The PDK used here is ASAP7 with modified .lib files: the timing, capacitance and power values were changed, while the .lef, .gds and wire RC files are unchanged. All results below are for the modified .lib, and differ from what the original PDK gives.

$ cat src/rtl/mp_add_seq.sv
// mp_add_seq: multi-precision add/subtract sequencer reusing one 8-bit Sklansky adder
// Ports: clk, rst_n (async active-low); in_valid/in_ready/in_a/in_b/in_cin/in_sub request side;
//        out_valid/out_ready/out_sum/out_cout/out_ovf result side; busy high outside IDLE.

module adder (
    input  logic [7:0] a,
    input  logic [7:0] b,
    input  logic       cin,
    output logic [7:0] sum,
    output logic       cout
);
    logic [7:0] gp, pp, gn, pn;
    logic [8:0] c;
    logic [2:0] j;
    // Sklansky tree: at level k, every bit with bit k of its index set merges with
    // the top bit of the preceding 2^k-aligned block.
    always_comb begin
        gp = a & b;
        pp = a ^ b;
        gn = '0;
        pn = '0;
        j  = '0;
        for (int k = 0; k < 3; k++) begin
            gn = gp;
            pn = pp;
            for (int i = 0; i < 8; i++) begin
                if (((i >> k) & 1) == 1) begin
                    j     = 3'(((i >> k) << k) - 1);
                    gn[i] = gp[i] | (pp[i] & gp[j]);
                    pn[i] = pp[i] & pp[j];
                end
            end
            gp = gn;
            pp = pn;
        end
        c[0] = cin;
        for (int i = 0; i < 8; i++) c[i+1] = gp[i] | (pp[i] & cin);
    end
    assign sum  = (a ^ b) ^ c[7:0];
    assign cout = c[8];
endmodule

module mp_add_seq #(
    parameter int WORDS = 4
) (
    input  logic               clk,
    input  logic               rst_n,
    input  logic               in_valid,
    output logic               in_ready,
    input  logic [8*WORDS-1:0] in_a,
    input  logic [8*WORDS-1:0] in_b,
    input  logic               in_cin,
    input  logic               in_sub,
    output logic               out_valid,
    input  logic               out_ready,
    output logic [8*WORDS-1:0] out_sum,
    output logic               out_cout,
    output logic               out_ovf,
    output logic               busy
);
    localparam int W  = 8 * WORDS;
    localparam int IW = (WORDS > 1) ? $clog2(WORDS) : 1;

    typedef enum logic [1:0] {IDLE, RUN, DONE} state_t;

    state_t          state_q, state_d;
    logic [IW-1:0]   idx_q, idx_d;
    logic            carry_q, carry_d;
    logic [W-1:0]    opa_q, opa_d, opb_q, opb_d, res_q, res_d;
    logic            cout_q, cout_d, ovf_q, ovf_d, valid_q, valid_d;
    logic [7:0]      a_byte, b_byte, s_byte;
    logic            s_cout, last;

    assign a_byte = opa_q[8*idx_q +: 8];
    assign b_byte = opb_q[8*idx_q +: 8];
    assign last   = idx_q == IW'(WORDS - 1);

    adder u_adder (.a(a_byte), .b(b_byte), .cin(carry_q), .sum(s_byte), .cout(s_cout));

    always_comb begin
        state_d = state_q;
        idx_d   = idx_q;
        carry_d = carry_q;
        opa_d   = opa_q;
        opb_d   = opb_q;
        res_d   = res_q;
        cout_d  = cout_q;
        ovf_d   = ovf_q;
        // out_valid trails entry into DONE by one edge and drops on the accepting edge
        valid_d = (state_q == DONE) && !(valid_q && out_ready);
        case (state_q)
            IDLE: if (in_valid) begin
                opa_d   = in_a;
                opb_d   = in_sub ? ~in_b : in_b;
                carry_d = in_cin;
                idx_d   = '0;
                state_d = RUN;
            end
            RUN: begin
                res_d[8*idx_q +: 8] = s_byte;
                carry_d = s_cout;
                if (last) begin
                    cout_d  = s_cout;
                    ovf_d   = (a_byte[7] == b_byte[7]) && (s_byte[7] != a_byte[7]);
                    state_d = DONE;
                end else begin
                    idx_d = idx_q + 1'b1;
                end
            end
            DONE: state_d = (valid_q && out_ready) ? IDLE : DONE;
            default: state_d = IDLE;
        endcase
    end

    always_ff @(posedge clk or negedge rst_n) begin
        if (!rst_n) begin
            state_q <= IDLE;
            idx_q   <= '0;
            carry_q <= 1'b0;
            opa_q   <= '0;
            opb_q   <= '0;
            res_q   <= '0;
            cout_q  <= 1'b0;
            ovf_q   <= 1'b0;
            valid_q <= 1'b0;
        end else begin
            state_q <= state_d;
            idx_q   <= idx_d;
            carry_q <= carry_d;
            opa_q   <= opa_d;
            opb_q   <= opb_d;
            res_q   <= res_d;
            cout_q  <= cout_d;
            ovf_q   <= ovf_d;
            valid_q <= valid_d;
        end
    end

    assign in_ready  = state_q == IDLE;
    assign busy      = state_q != IDLE;
    assign out_valid = valid_q;
    assign out_sum   = res_q;
    assign out_cout  = cout_q;
    assign out_ovf   = ovf_q;
endmodule
$ cat config.mk
export PLATFORM = asap7
export DESIGN_NAME = mp_add_seq
export DESIGN_NICKNAME = d
export VERILOG_FILES = /design/src/rtl/mp_add_seq.sv
export SDC_FILE = /design/constraint.sdc
export NUM_CORES = 1
export LEC_CHECK = 0
export ABC_CLOCK_PERIOD_IN_PS = 670
export BUFFER_PORTS_ARGS = -buffer_cell BUFx2_ASAP7_75t_R
export CORE_AREA = 1.2 1.2 16.4 16.6
export CORNER = WC
export CTS_CLUSTER_DIAMETER = 8
export CTS_CLUSTER_SIZE = 25
export DETAILED_ROUTE_END_ITERATION = 8
export DIE_AREA = 0 0 17.6 17.8
export PLACE_DENSITY = 0.71
export SETUP_SLACK_MARGIN = 15.0
export SLEW_MARGIN = 20
export SYNTH_ARGS = -nofsm -noshare
export SYNTH_HDL_FRONTEND = slang
export SYNTH_SLANG_ARGS = --single-unit
export WC_NLDM_LIB_FILES = /design/modified/asap7sc7p5t_AO_RVT_SS_nldm_211120.lib /design/modified/asap7sc7p5t_INVBUF_RVT_SS_nldm_220122.lib /design/modified/asap7sc7p5t_OA_RVT_SS_nldm_211120.lib /design/modified/asap7sc7p5t_SIMPLE_RVT_SS_nldm_211120.lib /design/modified/asap7sc7p5t_SEQ_RVT_SS_nldm_220123.lib
$ cat constraint.sdc
# times in ps, capacitances in fF
create_clock -name clk -period 670 [get_ports clk]
set_input_delay 33.5 -clock clk [delete_from_list [all_inputs] [get_ports clk]]
set_output_delay 33.5 -clock clk [all_outputs]
set_load 2 [all_outputs]
$ cat asap7_excerpts/config.mk
# Excerpt of asap7/config.mk
# A value set with ?= is a default, which the design's own settings replace.
export DONT_USE_CELLS          = *x1p*_ASAP7* *xp*_ASAP7*
export DONT_USE_CELLS          += SDF* ICG*
export PLACE_DENSITY ?= 0.60
export MIN_ROUTING_LAYER       ?= M2
export MIN_CLK_ROUTING_LAYER   ?= M4
export MAX_ROUTING_LAYER       ?= M7
$ cat asap7_excerpts/tech.lef
# Excerpt of asap7/lef/asap7_tech_1x_201209.lef
LAYER M1
  TYPE ROUTING ;
  DIRECTION VERTICAL ;
  PITCH 0.036 ;
  WIDTH 0.018 ;
END M1
LAYER M2
  TYPE ROUTING ;
  DIRECTION HORIZONTAL ;
  WIDTH 0.018 ;
  PITCH 0.045 0.036 ;
END M2
LAYER M3
  TYPE ROUTING ;
  DIRECTION VERTICAL ;
  PITCH 0.036 ;
  WIDTH 0.018 ;
END M3
LAYER M4
  TYPE ROUTING ;
  DIRECTION HORIZONTAL ;
  PITCH 0.048 ;
  WIDTH 0.024 ;
END M4
LAYER M5
  TYPE ROUTING ;
  DIRECTION VERTICAL ;
  PITCH 0.048 ;
  WIDTH 0.024 ;
END M5
LAYER M6
  TYPE ROUTING ;
  DIRECTION HORIZONTAL ;
  PITCH 0.064 ;
  WIDTH 0.032 ;
END M6
LAYER M7
  TYPE ROUTING ;
  DIRECTION VERTICAL ;
  PITCH 0.064 ;
  WIDTH 0.032 ;
  TYPE ROUTING ;
  DIRECTION VERTICAL ;
END M7
# Excerpt of asap7/lef/asap7sc7p5t_28_R_1x_220121a.lef
SITE asap7sc7p5t
  CLASS CORE ;
  SIZE 0.054 BY 0.270 ;
END asap7sc7p5t
$ cat asap7_excerpts/setRC.tcl
# Excerpt of asap7/setRC.tcl
# kohm/um and fF/um, for estimates until the routed wires are extracted.
set_layer_rc -layer M2 -resistance 4.62311E-02 -capacitance 1.84542E-01
set_layer_rc -layer M3 -resistance 3.63251E-02 -capacitance 1.53955E-01
set_layer_rc -layer M4 -resistance 2.03083E-02 -capacitance 1.89434E-01
set_layer_rc -layer M5 -resistance 1.93005E-02 -capacitance 1.71593E-01
set_layer_rc -layer M6 -resistance 1.18619E-02 -capacitance 1.76146E-01
set_layer_rc -layer M7 -resistance 1.25311E-02 -capacitance 1.47030E-01
set_wire_rc -signal -resistance 3.23151E-02 -capacitance 1.73323E-01
set_wire_rc -clock -resistance 5.13971E-02 -capacitance 1.44549E-01
$ cat asap7_excerpts/modified/cells.lib
/* modified .lib: these are not the original PDK's values */
/* An excerpt, not the whole library; the values are the modified ones that the flow read. It holds,
   for a selection of cell families, the type with the most instances after synthesis. Some cells of
   the worst setup path after synthesis are included. Delay tables are given for some arcs of that
   path, cut to the rows and columns near its slews and loads. Where several tables fit an arc's
   edges, the slowest sets its delay; tables that set no delay on this path are left out. Further
   tables are examples, with their first few index points only. Units and nominal conditions, the
   same in each file, are given once. Other cells, attributes and tables are omitted. */
/* /design/modified/asap7sc7p5t_AO_RVT_SS_nldm_211120.lib (modified) */
library (asap7sc7p5t_AO_RVT_SS_nldm_211120) {
  delay_model : table_lookup;
  capacitive_load_unit (1,ff);
  leakage_power_unit : "1pW";
  time_unit : "1ps";
  voltage_unit : "1V";
  nom_voltage : 0.63;
  lu_table_template (delay_template_7x7_x1) {
    variable_1 : input_net_transition;
    variable_2 : total_output_net_capacitance;
  }
  power_lut_template (power_template_7x7_x1) {
    variable_1 : input_transition_time;
    variable_2 : total_output_net_capacitance;
  }
  cell (AO21x1_ASAP7_75t_R) {
    area : 0.08748;
    leakage_power () {
      value : 2983.72;
    }
    pin (Y) {
      direction : output;
      function : "(A1 * A2) + (B)";
      timing () {
        related_pin : "B";
        timing_sense : positive_unate;
        timing_type : combinational;
        when : "(!A1 * A2)";
        cell_rise (delay_template_7x7_x1) {
          index_1 ("10, 20");
          index_2 ("0.72, 1.44");
          values ( \
            "23.4149, 28.786", \
            "27.2539, 32.6202" \
          );
        }
      }
      internal_power () {
        related_pin : "B";
        when : "(!A1 * !A2)";
        rise_power (power_template_7x7_x1) {
          index_1 ("5, 10");
          index_2 ("0.72, 1.44");
          values ( \
            "0.0577972, 0.0596932", \
            "0.056123, 0.0580924" \
          );
        }
      }
    }
    pin (A1) {
      direction : input;
      capacitance : 0.514506;
    }
    pin (A2) {
      direction : input;
      capacitance : 0.528252;
    }
    pin (B) {
      direction : input;
      capacitance : 0.529141;
    }
  }
}
/* /design/modified/asap7sc7p5t_INVBUF_RVT_SS_nldm_220122.lib (modified) */
library (asap7sc7p5t_INVBUF_RVT_SS_nldm_211120) {
  lu_table_template (delay_template_7x7_x1) {
    variable_1 : input_net_transition;
    variable_2 : total_output_net_capacitance;
  }
  cell (BUFx2_ASAP7_75t_R) {
    area : 0.0729;
    leakage_power () {
      value : 1678.45;
    }
    pin (Y) {
      direction : output;
      function : "A";
    }
    pin (A) {
      direction : input;
      capacitance : 0.491305;
    }
  }
  cell (BUFx4f_ASAP7_75t_R) {
    area : 0.11664;
    pin (Y) {
      direction : output;
      function : "A";
      timing () {
        related_pin : "A";
        timing_sense : positive_unate;
        timing_type : combinational;
        cell_fall (delay_template_7x7_x1) {
          index_1 ("20, 40");
          index_2 ("2.88, 5.76, 11.52, 23.04");
          values ( \
            "41.2146, 47.174, 57.4097, 76.3488", \
            "50.302, 56.3236, 66.5518, 85.2775" \
          );
        }
      }
    }
    pin (A) {
      direction : input;
      capacitance : 0.920154;
    }
  }
  cell (BUFx6f_ASAP7_75t_R) {
    area : 0.1458;
    pin (Y) {
      direction : output;
      function : "A";
      timing () {
        related_pin : "A";
        timing_sense : positive_unate;
        timing_type : combinational;
        cell_fall (delay_template_7x7_x1) {
          index_1 ("40, 80");
          index_2 ("5.76, 11.52, 23.04");
          values ( \
            "51.216, 58.573, 71.6199", \
            "64.8244, 72.6204, 85.9682" \
          );
        }
      }
    }
    pin (A) {
      direction : input;
      capacitance : 1.08566;
    }
  }
  cell (INVx1_ASAP7_75t_R) {
    area : 0.04374;
    leakage_power () {
      value : 629.371;
    }
    pin (Y) {
      direction : output;
      function : "!A";
      timing () {
        related_pin : "A";
        timing_sense : negative_unate;
        timing_type : combinational;
        cell_rise (delay_template_7x7_x1) {
          index_1 ("5, 10, 20");
          index_2 ("0.72, 1.44");
          values ( \
            "10.8303, 15.9394", \
            "12.759, 17.9034", \
            "16.5789, 21.8314" \
          );
        }
      }
    }
    pin (A) {
      direction : input;
      capacitance : 0.752396;
    }
  }
}
/* /design/modified/asap7sc7p5t_OA_RVT_SS_nldm_211120.lib (modified) */
library (asap7sc7p5t_OA_RVT_SS_nldm_211120) {
  lu_table_template (delay_template_7x7_x1) {
    variable_1 : input_net_transition;
    variable_2 : total_output_net_capacitance;
  }
  cell (OA21x2_ASAP7_75t_R) {
    area : 0.10206;
    leakage_power () {
      value : 2820.12;
    }
    pin (Y) {
      direction : output;
      function : "(A1 * B) + (A2 * B)";
    }
    pin (A1) {
      direction : input;
      capacitance : 0.466835;
    }
    pin (A2) {
      direction : input;
      capacitance : 0.494061;
    }
    pin (B) {
      direction : input;
      capacitance : 0.483763;
    }
  }
  cell (OA221x2_ASAP7_75t_R) {
    area : 0.23328;
    pin (Y) {
      direction : output;
      function : "(A1 * B1 * C) + (A1 * B2 * C) + (A2 * B1 * C) + (A2 * B2 * C)";
      timing () {
        related_pin : "A2";
        timing_sense : positive_unate;
        timing_type : combinational;
        when : "(!A1 * B1 * B2 * C)";
        cell_fall (delay_template_7x7_x1) {
          index_1 ("40, 80");
          index_2 ("1.44, 2.88");
          values ( \
            "70.4488, 77.0503", \
            "84.8308, 91.4005" \
          );
        }
      }
    }
    pin (A1) {
      direction : input;
      capacitance : 0.73109;
    }
    pin (A2) {
      direction : input;
      capacitance : 0.785055;
    }
    pin (B1) {
      direction : input;
      capacitance : 0.714432;
    }
    pin (B2) {
      direction : input;
      capacitance : 0.770916;
    }
    pin (C) {
      direction : input;
      capacitance : 0.763829;
    }
  }
}
/* /design/modified/asap7sc7p5t_SIMPLE_RVT_SS_nldm_211120.lib (modified) */
library (asap7sc7p5t_SIMPLE_RVT_SS_nldm_211120) {
  lu_table_template (delay_template_7x7_x1) {
    variable_1 : input_net_transition;
    variable_2 : total_output_net_capacitance;
  }
  power_lut_template (power_template_7x7_x1) {
    variable_1 : input_transition_time;
    variable_2 : total_output_net_capacitance;
  }
  cell (AND2x2_ASAP7_75t_R) {
    area : 0.08748;
    leakage_power () {
      value : 2371.38;
    }
    pin (Y) {
      direction : output;
      function : "(A * B)";
      timing () {
        related_pin : "A";
        timing_sense : positive_unate;
        timing_type : combinational;
        cell_rise (delay_template_7x7_x1) {
          index_1 ("40, 80, 160");
          index_2 ("1.44, 2.88, 5.76");
          values ( \
            "36.5057, 41.9838, 51.7862", \
            "43.8828, 49.6086, 59.5885", \
            "54.3445, 60.3317, 70.5387" \
          );
        }
      }
    }
    pin (A) {
      direction : input;
      capacitance : 0.429596;
    }
    pin (B) {
      direction : input;
      capacitance : 0.470772;
    }
  }
  cell (FAx1_ASAP7_75t_R) {
    area : 0.20412;
    leakage_power () {
      value : 5115.84;
    }
    pin (CON) {
      direction : output;
      function : "(!A * !B) + (!A * !CI) + (!B * !CI)";
    }
    pin (SN) {
      direction : output;
      function : "(A * B * !CI) + (A * !B * CI) + (!A * B * CI) + (!A * !B * !CI)";
      timing () {
        related_pin : "CI";
        timing_sense : positive_unate;
        timing_type : combinational;
        when : "(A * !B)";
        cell_rise (delay_template_7x7_x1) {
          index_1 ("40, 80, 160");
          index_2 ("1.44, 2.88");
          values ( \
            "96.9501, 144.837", \
            "111.315, 159.74", \
            "134.594, 188.494" \
          );
        }
      }
    }
    pin (A) {
      direction : input;
      capacitance : 1.64779;
    }
    pin (B) {
      direction : input;
      capacitance : 1.80297;
    }
    pin (CI) {
      direction : input;
      capacitance : 1.36818;
    }
  }
  cell (NAND2x1_ASAP7_75t_R) {
    area : 0.08748;
    leakage_power () {
      value : 1631.84;
    }
    pin (Y) {
      direction : output;
      function : "(!A) + (!B)";
      timing () {
        related_pin : "A";
        timing_sense : negative_unate;
        timing_type : combinational;
        cell_rise (delay_template_7x7_x1) {
          index_1 ("5, 10, 20");
          index_2 ("0.72, 1.44, 2.88");
          values ( \
            "13.4356, 17.6959, 26.0369", \
            "14.9114, 19.2082, 27.5839", \
            "18.0868, 22.3575, 30.7334" \
          );
        }
      }
      internal_power () {
        related_pin : "B";
        rise_power (power_template_7x7_x1) {
          index_1 ("5, 10");
          index_2 ("0.72, 1.44, 2.88");
          values ( \
            "0.156382, 0.161274, 0.164832", \
            "0.14996, 0.156084, 0.160326" \
          );
        }
      }
    }
    pin (A) {
      direction : input;
      capacitance : 1.05438;
    }
    pin (B) {
      direction : input;
      capacitance : 1.05387;
    }
  }
  cell (NOR2x1_ASAP7_75t_R) {
    area : 0.08748;
    leakage_power () {
      value : 2001.74;
    }
    pin (Y) {
      direction : output;
      function : "(!A * !B)";
      timing () {
        related_pin : "A";
        timing_sense : negative_unate;
        timing_type : combinational;
        cell_rise (delay_template_7x7_x1) {
          index_1 ("5, 10, 20");
          index_2 ("0.72, 1.44");
          values ( \
            "13.108, 17.4791", \
            "14.6422, 19.0457", \
            "17.2981, 21.7345" \
          );
        }
      }
    }
    pin (A) {
      direction : input;
      capacitance : 1.03423;
    }
    pin (B) {
      direction : input;
      capacitance : 1.05122;
    }
  }
  cell (OR2x2_ASAP7_75t_R) {
    area : 0.08748;
    leakage_power () {
      value : 2456.07;
    }
    pin (Y) {
      direction : output;
      function : "(A) + (B)";
      timing () {
        related_pin : "A";
        timing_sense : positive_unate;
        timing_type : combinational;
        cell_rise (delay_template_7x7_x1) {
          index_1 ("5, 10, 20");
          index_2 ("1.44, 2.88");
          values ( \
            "23.0591, 27.7495", \
            "24.7237, 29.4097", \
            "27.8777, 32.5516" \
          );
        }
      }
    }
    pin (A) {
      direction : input;
      capacitance : 0.515607;
    }
    pin (B) {
      direction : input;
      capacitance : 0.530635;
    }
  }
  cell (TIEHIx1_ASAP7_75t_R) {
    area : 0.04374;
    leakage_power () {
      value : 2.04262;
    }
    pin (H) {
      direction : output;
      function : "1";
    }
  }
  cell (XOR2x2_ASAP7_75t_R) {
    area : 0.16038;
    leakage_power () {
      value : 4608.14;
    }
    pin (Y) {
      direction : output;
      function : "(A * !B) + (!A * B)";
      timing () {
        related_pin : "A";
        timing_sense : positive_unate;
        timing_type : combinational;
        when : "!B";
        cell_rise (delay_template_7x7_x1) {
          index_1 ("5, 10, 20");
          index_2 ("1.44, 2.88");
          values ( \
            "28.509, 33.7784", \
            "29.7661, 35.0243", \
            "31.9316, 37.1896" \
          );
        }
      }
    }
    pin (A) {
      direction : input;
      capacitance : 0.923508;
    }
    pin (B) {
      direction : input;
      capacitance : 0.98226;
    }
  }
}
/* /design/modified/asap7sc7p5t_SEQ_RVT_SS_nldm_220123.lib (modified) */
library (asap7sc7p5t_SEQ_RVT_SS_nldm_220123) {
  lu_table_template (delay_template_7x7) {
    variable_1 : input_net_transition;
    variable_2 : total_output_net_capacitance;
  }
  power_lut_template (passive_power_template_7x1) {
    variable_1 : input_transition_time;
  }
  cell (DFFASRHQNx1_ASAP7_75t_R) {
    area : 0.37908;
    leakage_power () {
      value : 7488.21;
    }
    pin (QN) {
      direction : output;
      function : "IQN";
      timing () {
        related_pin : "CLK";
        timing_sense : non_unate;
        timing_type : rising_edge;
        cell_fall (delay_template_7x7) {
          index_1 ("5, 10");
          index_2 ("0.72, 1.44");
          values ( \
            "117.304, 130.96", \
            "119.979, 133.665" \
          );
        }
      }
    }
    pin (CLK) {
      direction : input;
      capacitance : 0.533798;
      internal_power () {
        when : "(!D * !RESETN * !SETN * !QN)";
        rise_power (passive_power_template_7x1) {
          index_1 ("5, 10, 20");
          values ( \
            "0.120993, 0.120097, 0.118677" \
          );
        }
      }
    }
    pin (D) {
      direction : input;
      capacitance : 0.649208;
    }
    pin (RESETN) {
      direction : input;
      capacitance : 0.865951;
    }
    pin (SETN) {
      direction : input;
      capacitance : 1.26248;
    }
    ff (IQN,IQNN) {
      clear : "!SETN";
      clocked_on : "CLK";
      next_state : "!D";
      preset : "!RESETN";
    }
  }
}
The following results are with the modified .lib, not the original.
After elaboration in Yosys (flattened, before gate mapping)

Index checks and enable logic that the tools add are counted.

Register bits after elaboration: 104
Bits of input ports: 70
Output and inout bits: 37
Word-level logic and storage cells: 102

Add/subtract/negate cells: 2
Equality and inequality tests: 8
Shifts and indexed selects: 4
Mux-type cells: 11
Bitwise gates (word level): 56
Reductions and logical operators: 12

Operators by type and width:

| cell                                                   | number |
|---|---|
| indexed part select 32 x 6 -> 8 bit                    | 2 |
| negation 5 -> 34 bit                                   | 1 |
| variable shift 8 x 34 -> 32 bit (first input constant) | 1 |
| indexed part select 8 x 34 -> 32 bit                   | 1 |
| bitwise AND 1 bit                                      | 32 |
| bitwise mux 32 bit                                     | 1 |
| 2-to-1 mux 32 bit                                      | 1 |
| inverter 32 bit                                        | 1 |
| bitwise OR 1 bit                                       | 20 |
| XOR 8 bit                                              | 2 |
| 2-to-1 mux 2 bit                                       | 5 |
| bitwise AND 8 bit                                      | 1 |
| AND reduction 2 bit                                    | 4 |
| != test 2 bit (second input constant)                  | 3 |
| one-hot mux 2 bit (3 select lines)                     | 1 |
| == test 2 bit (second input constant)                  | 2 |
| one-hot mux 2 bit (2 select lines)                     | 1 |
| nonzero test 2 bit                                     | 2 |
| logical AND 1 bit                                      | 3 |
| AND reduction 3 bit                                    | 1 |
| adder 2 x 1 -> 2 bit (second input constant)           | 1 |
| == test 2 x 1 -> 1 bit (second input constant)         | 1 |
| zero test 2 bit                                        | 1 |
| one-hot mux 1 bit (2 select lines)                     | 1 |
| 4 further kinds                                        | 4 |

Logic depth before layout (Yosys ltp)

Depth in word-level cells: 12
Depth in mapped cells: 11

Modules after synthesis

A second synthesis with hierarchy kept.

Cells, all modules: 575
Area, all modules: 85.278 sq um

By module, submodules not included:

| module     | instances | cells each | area an instance (sq um) | sequential area each (sq um) |
|---|---|---|---|---|
| mp_add_seq | 1         | 539        | 80.904                   | 39.424 |
| adder      | 1         | 36         | 4.374                    | 0.000 |

Least setup slack after synthesis

Ideal clock, no wire load.

Path kind: reg2reg
Start point: reg idx_q[1]
End point: reg res_q[12], in the netlist out_sum[12]
Arrival time: 637.4 ps
Path slack: -19.9 ps
Stages on the path, launching flop included: 10
Cell sequence: DFFASRHQNx1 BUFx6f BUFx4f OA211x2 AO21x1 OA221x2 OAI21x1 FAx1 AND2x2 AO21x1

Word-level cells in the longest chain between the ends: 12
Elaborated cells between the ends (all ways): 50

RTL lines:

| item                                                   | RTL line   | source |
|---|---|---|
| start, declared                                        | 67         | `logic [IW-1:0] idx_q, idx_d;` |
| start signal, assigned                                 | 128        | `idx_q <= idx_d;` |
| indexed part select 32 x 6 -> 8 bit (on tied branches) | 74, 75     |  |
| XOR 8 bit or bitwise AND 8 bit (tied branches)         | 19, 39, 18 |  |
| bitwise AND 1 bit                                      | 29         | `gn[i] = gp[i] \| (pp[i] & gp[j]);` |
| bitwise OR 1 bit                                       | 29         |  |
| bitwise AND 1 bit                                      | 29         |  |
| bitwise OR 1 bit                                       | 29         |  |
| bitwise AND 1 bit                                      | 29         |  |
| bitwise OR 1 bit                                       | 29         |  |
| bitwise OR 1 bit                                       | 37         | `for (int i = 0; i < 8; i++) c[i+1] = gp[i] \| (pp[i] & cin);` |
| XOR 8 bit                                              | 39         | `assign sum = (a ^ b) ^ c[7:0];` |
| indexed part select 8 x 34 -> 32 bit                   | 100        | `res_d[8*idx_q +: 8] = s_byte;` |
| bitwise mux 32 bit (*)                                 | 100        |  |
| end signal, assigned                                   | 132        | `res_q <= res_d;` |
| end, declared                                          | 69         | `logic [W-1:0] opa_q, opa_d, opb_q, opb_d, res_q, res_d;` |

Every way passes the cells marked *; elsewhere a longest branch is shown, timed or not.
A chain may end at the register's enable or synchronous reset.

Worst setup path after layout

Start point: reg idx_q[1]
End point: reg res_q[2], in the netlist out_sum[2]

The elaborated chain is that of the path after synthesis.

Use of the excerpt's cells after synthesis

Instances and area:

| library cell     | number | area (sq um) |
|---|---|---|
| DFFASRHQNx1      | 104    | 39.424 |
| NAND2x1          | 66     | 5.774 |
| AO21x1           | 59     | 5.161 |
| INVx1            | 58     | 2.537 |
| AND2x2           | 56     | 4.899 |
| BUFx2            | 36     | 2.624 |
| OA21x2           | 35     | 3.572 |
| NOR2x1           | 31     | 2.712 |
| XOR2x2           | 19     | 3.047 |
| OR2x2            | 10     | 0.875 |
| BUFx6f           | 8      | 1.166 |
| BUFx4f           | 4      | 0.467 |
| FAx1             | 3      | 0.612 |
| OA221x2          | 1      | 0.233 |
| TIEHIx1          | 1      | 0.044 |
| other types (20) | 120    | 17.029 |
| total            | 611    | 90.177 |

Slew, load and delay along the worst setup path after synthesis

Ideal clock, no wire load.

Path kind: reg2reg
Clock arrival at the launching flip-flop: 0.0 ps

Arcs:

| library cell | timing arc | transitions  | input transition (ps) | output load (fF) | arc delay (ps) |
|---|---|---|---|---|---|
| DFFASRHQNx1  | CLK -> QN  | rise -> fall | 0.0                   | 1.08             | 121.5 |
| BUFx6f       | A -> Y     | fall -> fall | 58.4                  | 8.15             | 60.6 |
| BUFx4f       | A -> Y     | fall -> fall | 29.4                  | 6.98             | 53.6 |
| OA211x2      | A2 -> Y    | fall -> fall | 32.4                  | 0.53             | 57.4 |
| AO21x1       | B -> Y     | fall -> fall | 21.8                  | 3.03             | 53.1 |
| OA221x2      | A2 -> Y    | fall -> fall | 41.2                  | 2.81             | 77.2 |
| OAI21x1      | A1 -> Y    | fall -> rise | 31.4                  | 1.77             | 32.9 |
| FAx1         | CI -> SN   | rise -> rise | 44.4                  | 1.80             | 110.6 |
| AND2x2       | A -> Y     | rise -> rise | 121.4                 | 0.53             | 45.6 |
| AO21x1       | B -> Y     | rise -> rise | 15.2                  | 0.65             | 24.9 |

Arrival time: 637.4 ps
Required time: 617.5 ps
Path slack: -19.9 ps

The following results are with the modified .lib, not the original.
==> metrics.txt <==
most common cell after layout, fill and taps aside BUFx2; commonest non-fill, non-tap cells in the layout BUFx2, DFFASRHQNx1, TIEHIx1, NAND2x1, INVx1; YS warnings 1; via count 6986; num rows 56; antenna cells 0; Worst VDD drop 0.00369 V; crit share post-route 111%; WL/cell around 1.7 um; # clock sinks 104; Clock Tree Buf Depth 2; Die W about 18 um; CTS root buf BUFx4; Synth cell types 35; P per Cell Area ~8000 mW/mm2; Synth area leader DFFASRHQNx1; Top FF cell, synth DFFASRHQNx1; WL M3 about 980 um; CTS tree built; via density per instance between 6 and 7; DR WL M4 184 um; Period minus WS final 746 ps; slew margin rel. 29.3%; Hold Crit Class input pin to flip-flop; Pre-antenna DRT Iters 4; core area roughly 230 um2; GP Congestion around 0.56; Avg Inst Size Synth 0.148 um2; gr ovfl total 0; Final WS setup -75.6 ps; Setup WS pre-CTS -65.9 ps; outcome finished, violations left; Yosys reg bits between 100 and 150; leakage around 1600 nW; RSZ-0062 raised after global routing yes; filler cell count 1188; largest net degree at the start of global routing between 60 and 70; Layout area overhead 37.6%; DRT iter0 DRCs between 150 and 200; Seq/Total Area, Yosys between 40% and 50%; first-pass GRT wire length about 3.2 mm; Final nets 1111; die area ~310 um2; worst endpoint required time about 770 ps; Clock Skews 13.8 ps; initial core utilization roughly two fifths; Fin Hold WS between 9 and 10 ps; Worst EP arrival around 850 ps; post-route antenna net violation count 0; CP Max Fanout 5; worst skew pair latency 140 ps; H-tree levels 3; failing checks setup timing; # Max-Cap Violations 0; Post-Syn Area roughly 90 um2; Clock transition at path regs 67 ps; Finished Layout Cells about 1200; CP Capture Type flip-flop; Chip Height ~18 um; post-DP HPWL between 1 and 1.5 mm; placed cell count 927; CP Class flip-flop to flip-flop; gr usage total under 10%; Synth top area share ~44%; Top Ports 107; TritonCTS Buffers 9; Fmax between 1000 and 1500 MHz; Max Slew Vio Count 0; Final TNS setup -1298 ps; vias in the first global route 6600; Syn Inst Count a little over 600; WL M2 752 um; Fin. Hold Viols 0; Async SR Flop Fraction 100%; Routed WL between 1.5 and 2 mm; slew of the pin with the lowest slew margin 226 ps; final core utilization between 50% and 60%; fraction of layout cells with a size suffix above 1 54.7%; Setup crit start kind flip-flop; endpoints failing setup 25; dominant cells by area after synthesis DFFASRHQNx1, NAND2x1, AO21x1, AND2x2, OA21x2; Port Buffers about 110; highest routed layer M5; DR DRC count 0
## cells by family (layout without fill, tap and decap cells)
group                      Yosys count  in the layout  share of synthesized area, %
AOI/OAI and AO/OA                  174            174                          23.0
other                                1            104                        0.0485
adders and majority gates            5              5                         0.970
and+or+nand+nor                    181            181                          17.7
DFF                                104            104                          43.7
xor gates and xnor gates            37             37                          6.58
buffers and inverters              109            438                          8.00
## power breakdown
| part | switching (mW) | internal (mW) | leakage, nW |
|---|---|---|---|
| combinational | 0.363 | 0.341 | 1040 |
| sequential | 0.0534 | 0.143 | 482 |
| clock | 0.0569 | 0.0279 | 25.9 |
## sequential cells by signal, summed over array words and instances, names as in the netlist
name       cells
out_sum       32
carry_q        1
state_q        2
out_cout       1
opb_q         32
out_valid      1
out_ovf        1
opa_q         32
idx_q          2
## critical path, cell delays in order, from the launching register on
cell	delay, ps
DFFASRHQNx1	156
BUFx3	67
BUFx6f	48
NAND2x1	12
OA211x2	58
AO21x2	50
OA221x2	70
AOI21x1	31
FAx1	94
BUFx3	65
AND2x2	30
AO21x1	26
## final timing paths
check	start	end	slack (ps)	cells past startpoint
worst min-delay path	in_b[15]	opb_q[15]	10	5
worst max-delay path	idx_q[1]	out_sum[2]	-76	11
worst max register to register	idx_q[1]	out_sum[2]	-76	11
min in group asynchronous	rst_n	opb_q[23]	21	5
worst min register to register	opb_q[30]	opb_q[30]	121	1
max in group asynchronous	rst_n	opa_q[12]	558	5
## per-stage QoR
stage | power (mW) | cell area, um2
2_1_floorplan | 0.690 | 94.9
3_3_place_gp | 0.806 | 105
3_5_place_dp | 0.821 | 106
4_1_cts | 0.998 | 123
5_1_grt | 1.03 | 124
6_report | 0.987 | 124
## final cells by class
type | instances | area, um2 | area share [%]
Tie cell | 104 | 4.55 | 3.67
Tap cell | 112 | 3.27 | 2.63
Clock inverter | 4 | 0.627 | 0.505
Sequential cell | 104 | 39.4 | 31.8
Clock buffer | 12 | 1.30 | 1.05
Multi-Input combinational cell | 397 | 43.6 | 35.1
Timing Repair Buffer | 362 | 28.6 | 23.0
Inverter | 60 | 2.71 | 2.19
## routing by layer
metal  vias up  global-route usage, %
M1        2741                      -
M2        3789                   18.2
M3         383                   15.8
M4          73                   2.28
M5           0                   2.21
M6           0                      0
M7           -                      0
## cell usage after synthesis (2+ instances only)
library cell  number
DFFASRHQNx1      104
NAND2x1           66
AO21x1            59
INVx1             58
AND2x2            56
BUFx2             36
OA21x2            35
NOR2x1            31
OA211x2           30
XOR2x2            19
XNOR2x2           18
AO211x2           12
AOI21x1           10
OR2x2             10
AOI211x1           9
OR4x1              9
BUFx6f             8
OAI21x1            7
OR3x1              5
AND3x1             4
BUFx4f             4
FAx1               3
OA31x2             3
AOI22x1            2
MAJx2              2
OA22x2             2
## repair_timing
| action | in CTS | in global routing |
|---|---|---|
| cloned | 3 | 0 |
| hold buffers | 189 | 10 |
| endpoints found under the hold margin | 118 | 10 |
| endpoints found under the setup margin | 26 | 31 |
| setup buffers | 12 | 1 |
| pin swaps | 4 | 6 |
No activity file was read; power rests on OpenSTA's default activity.
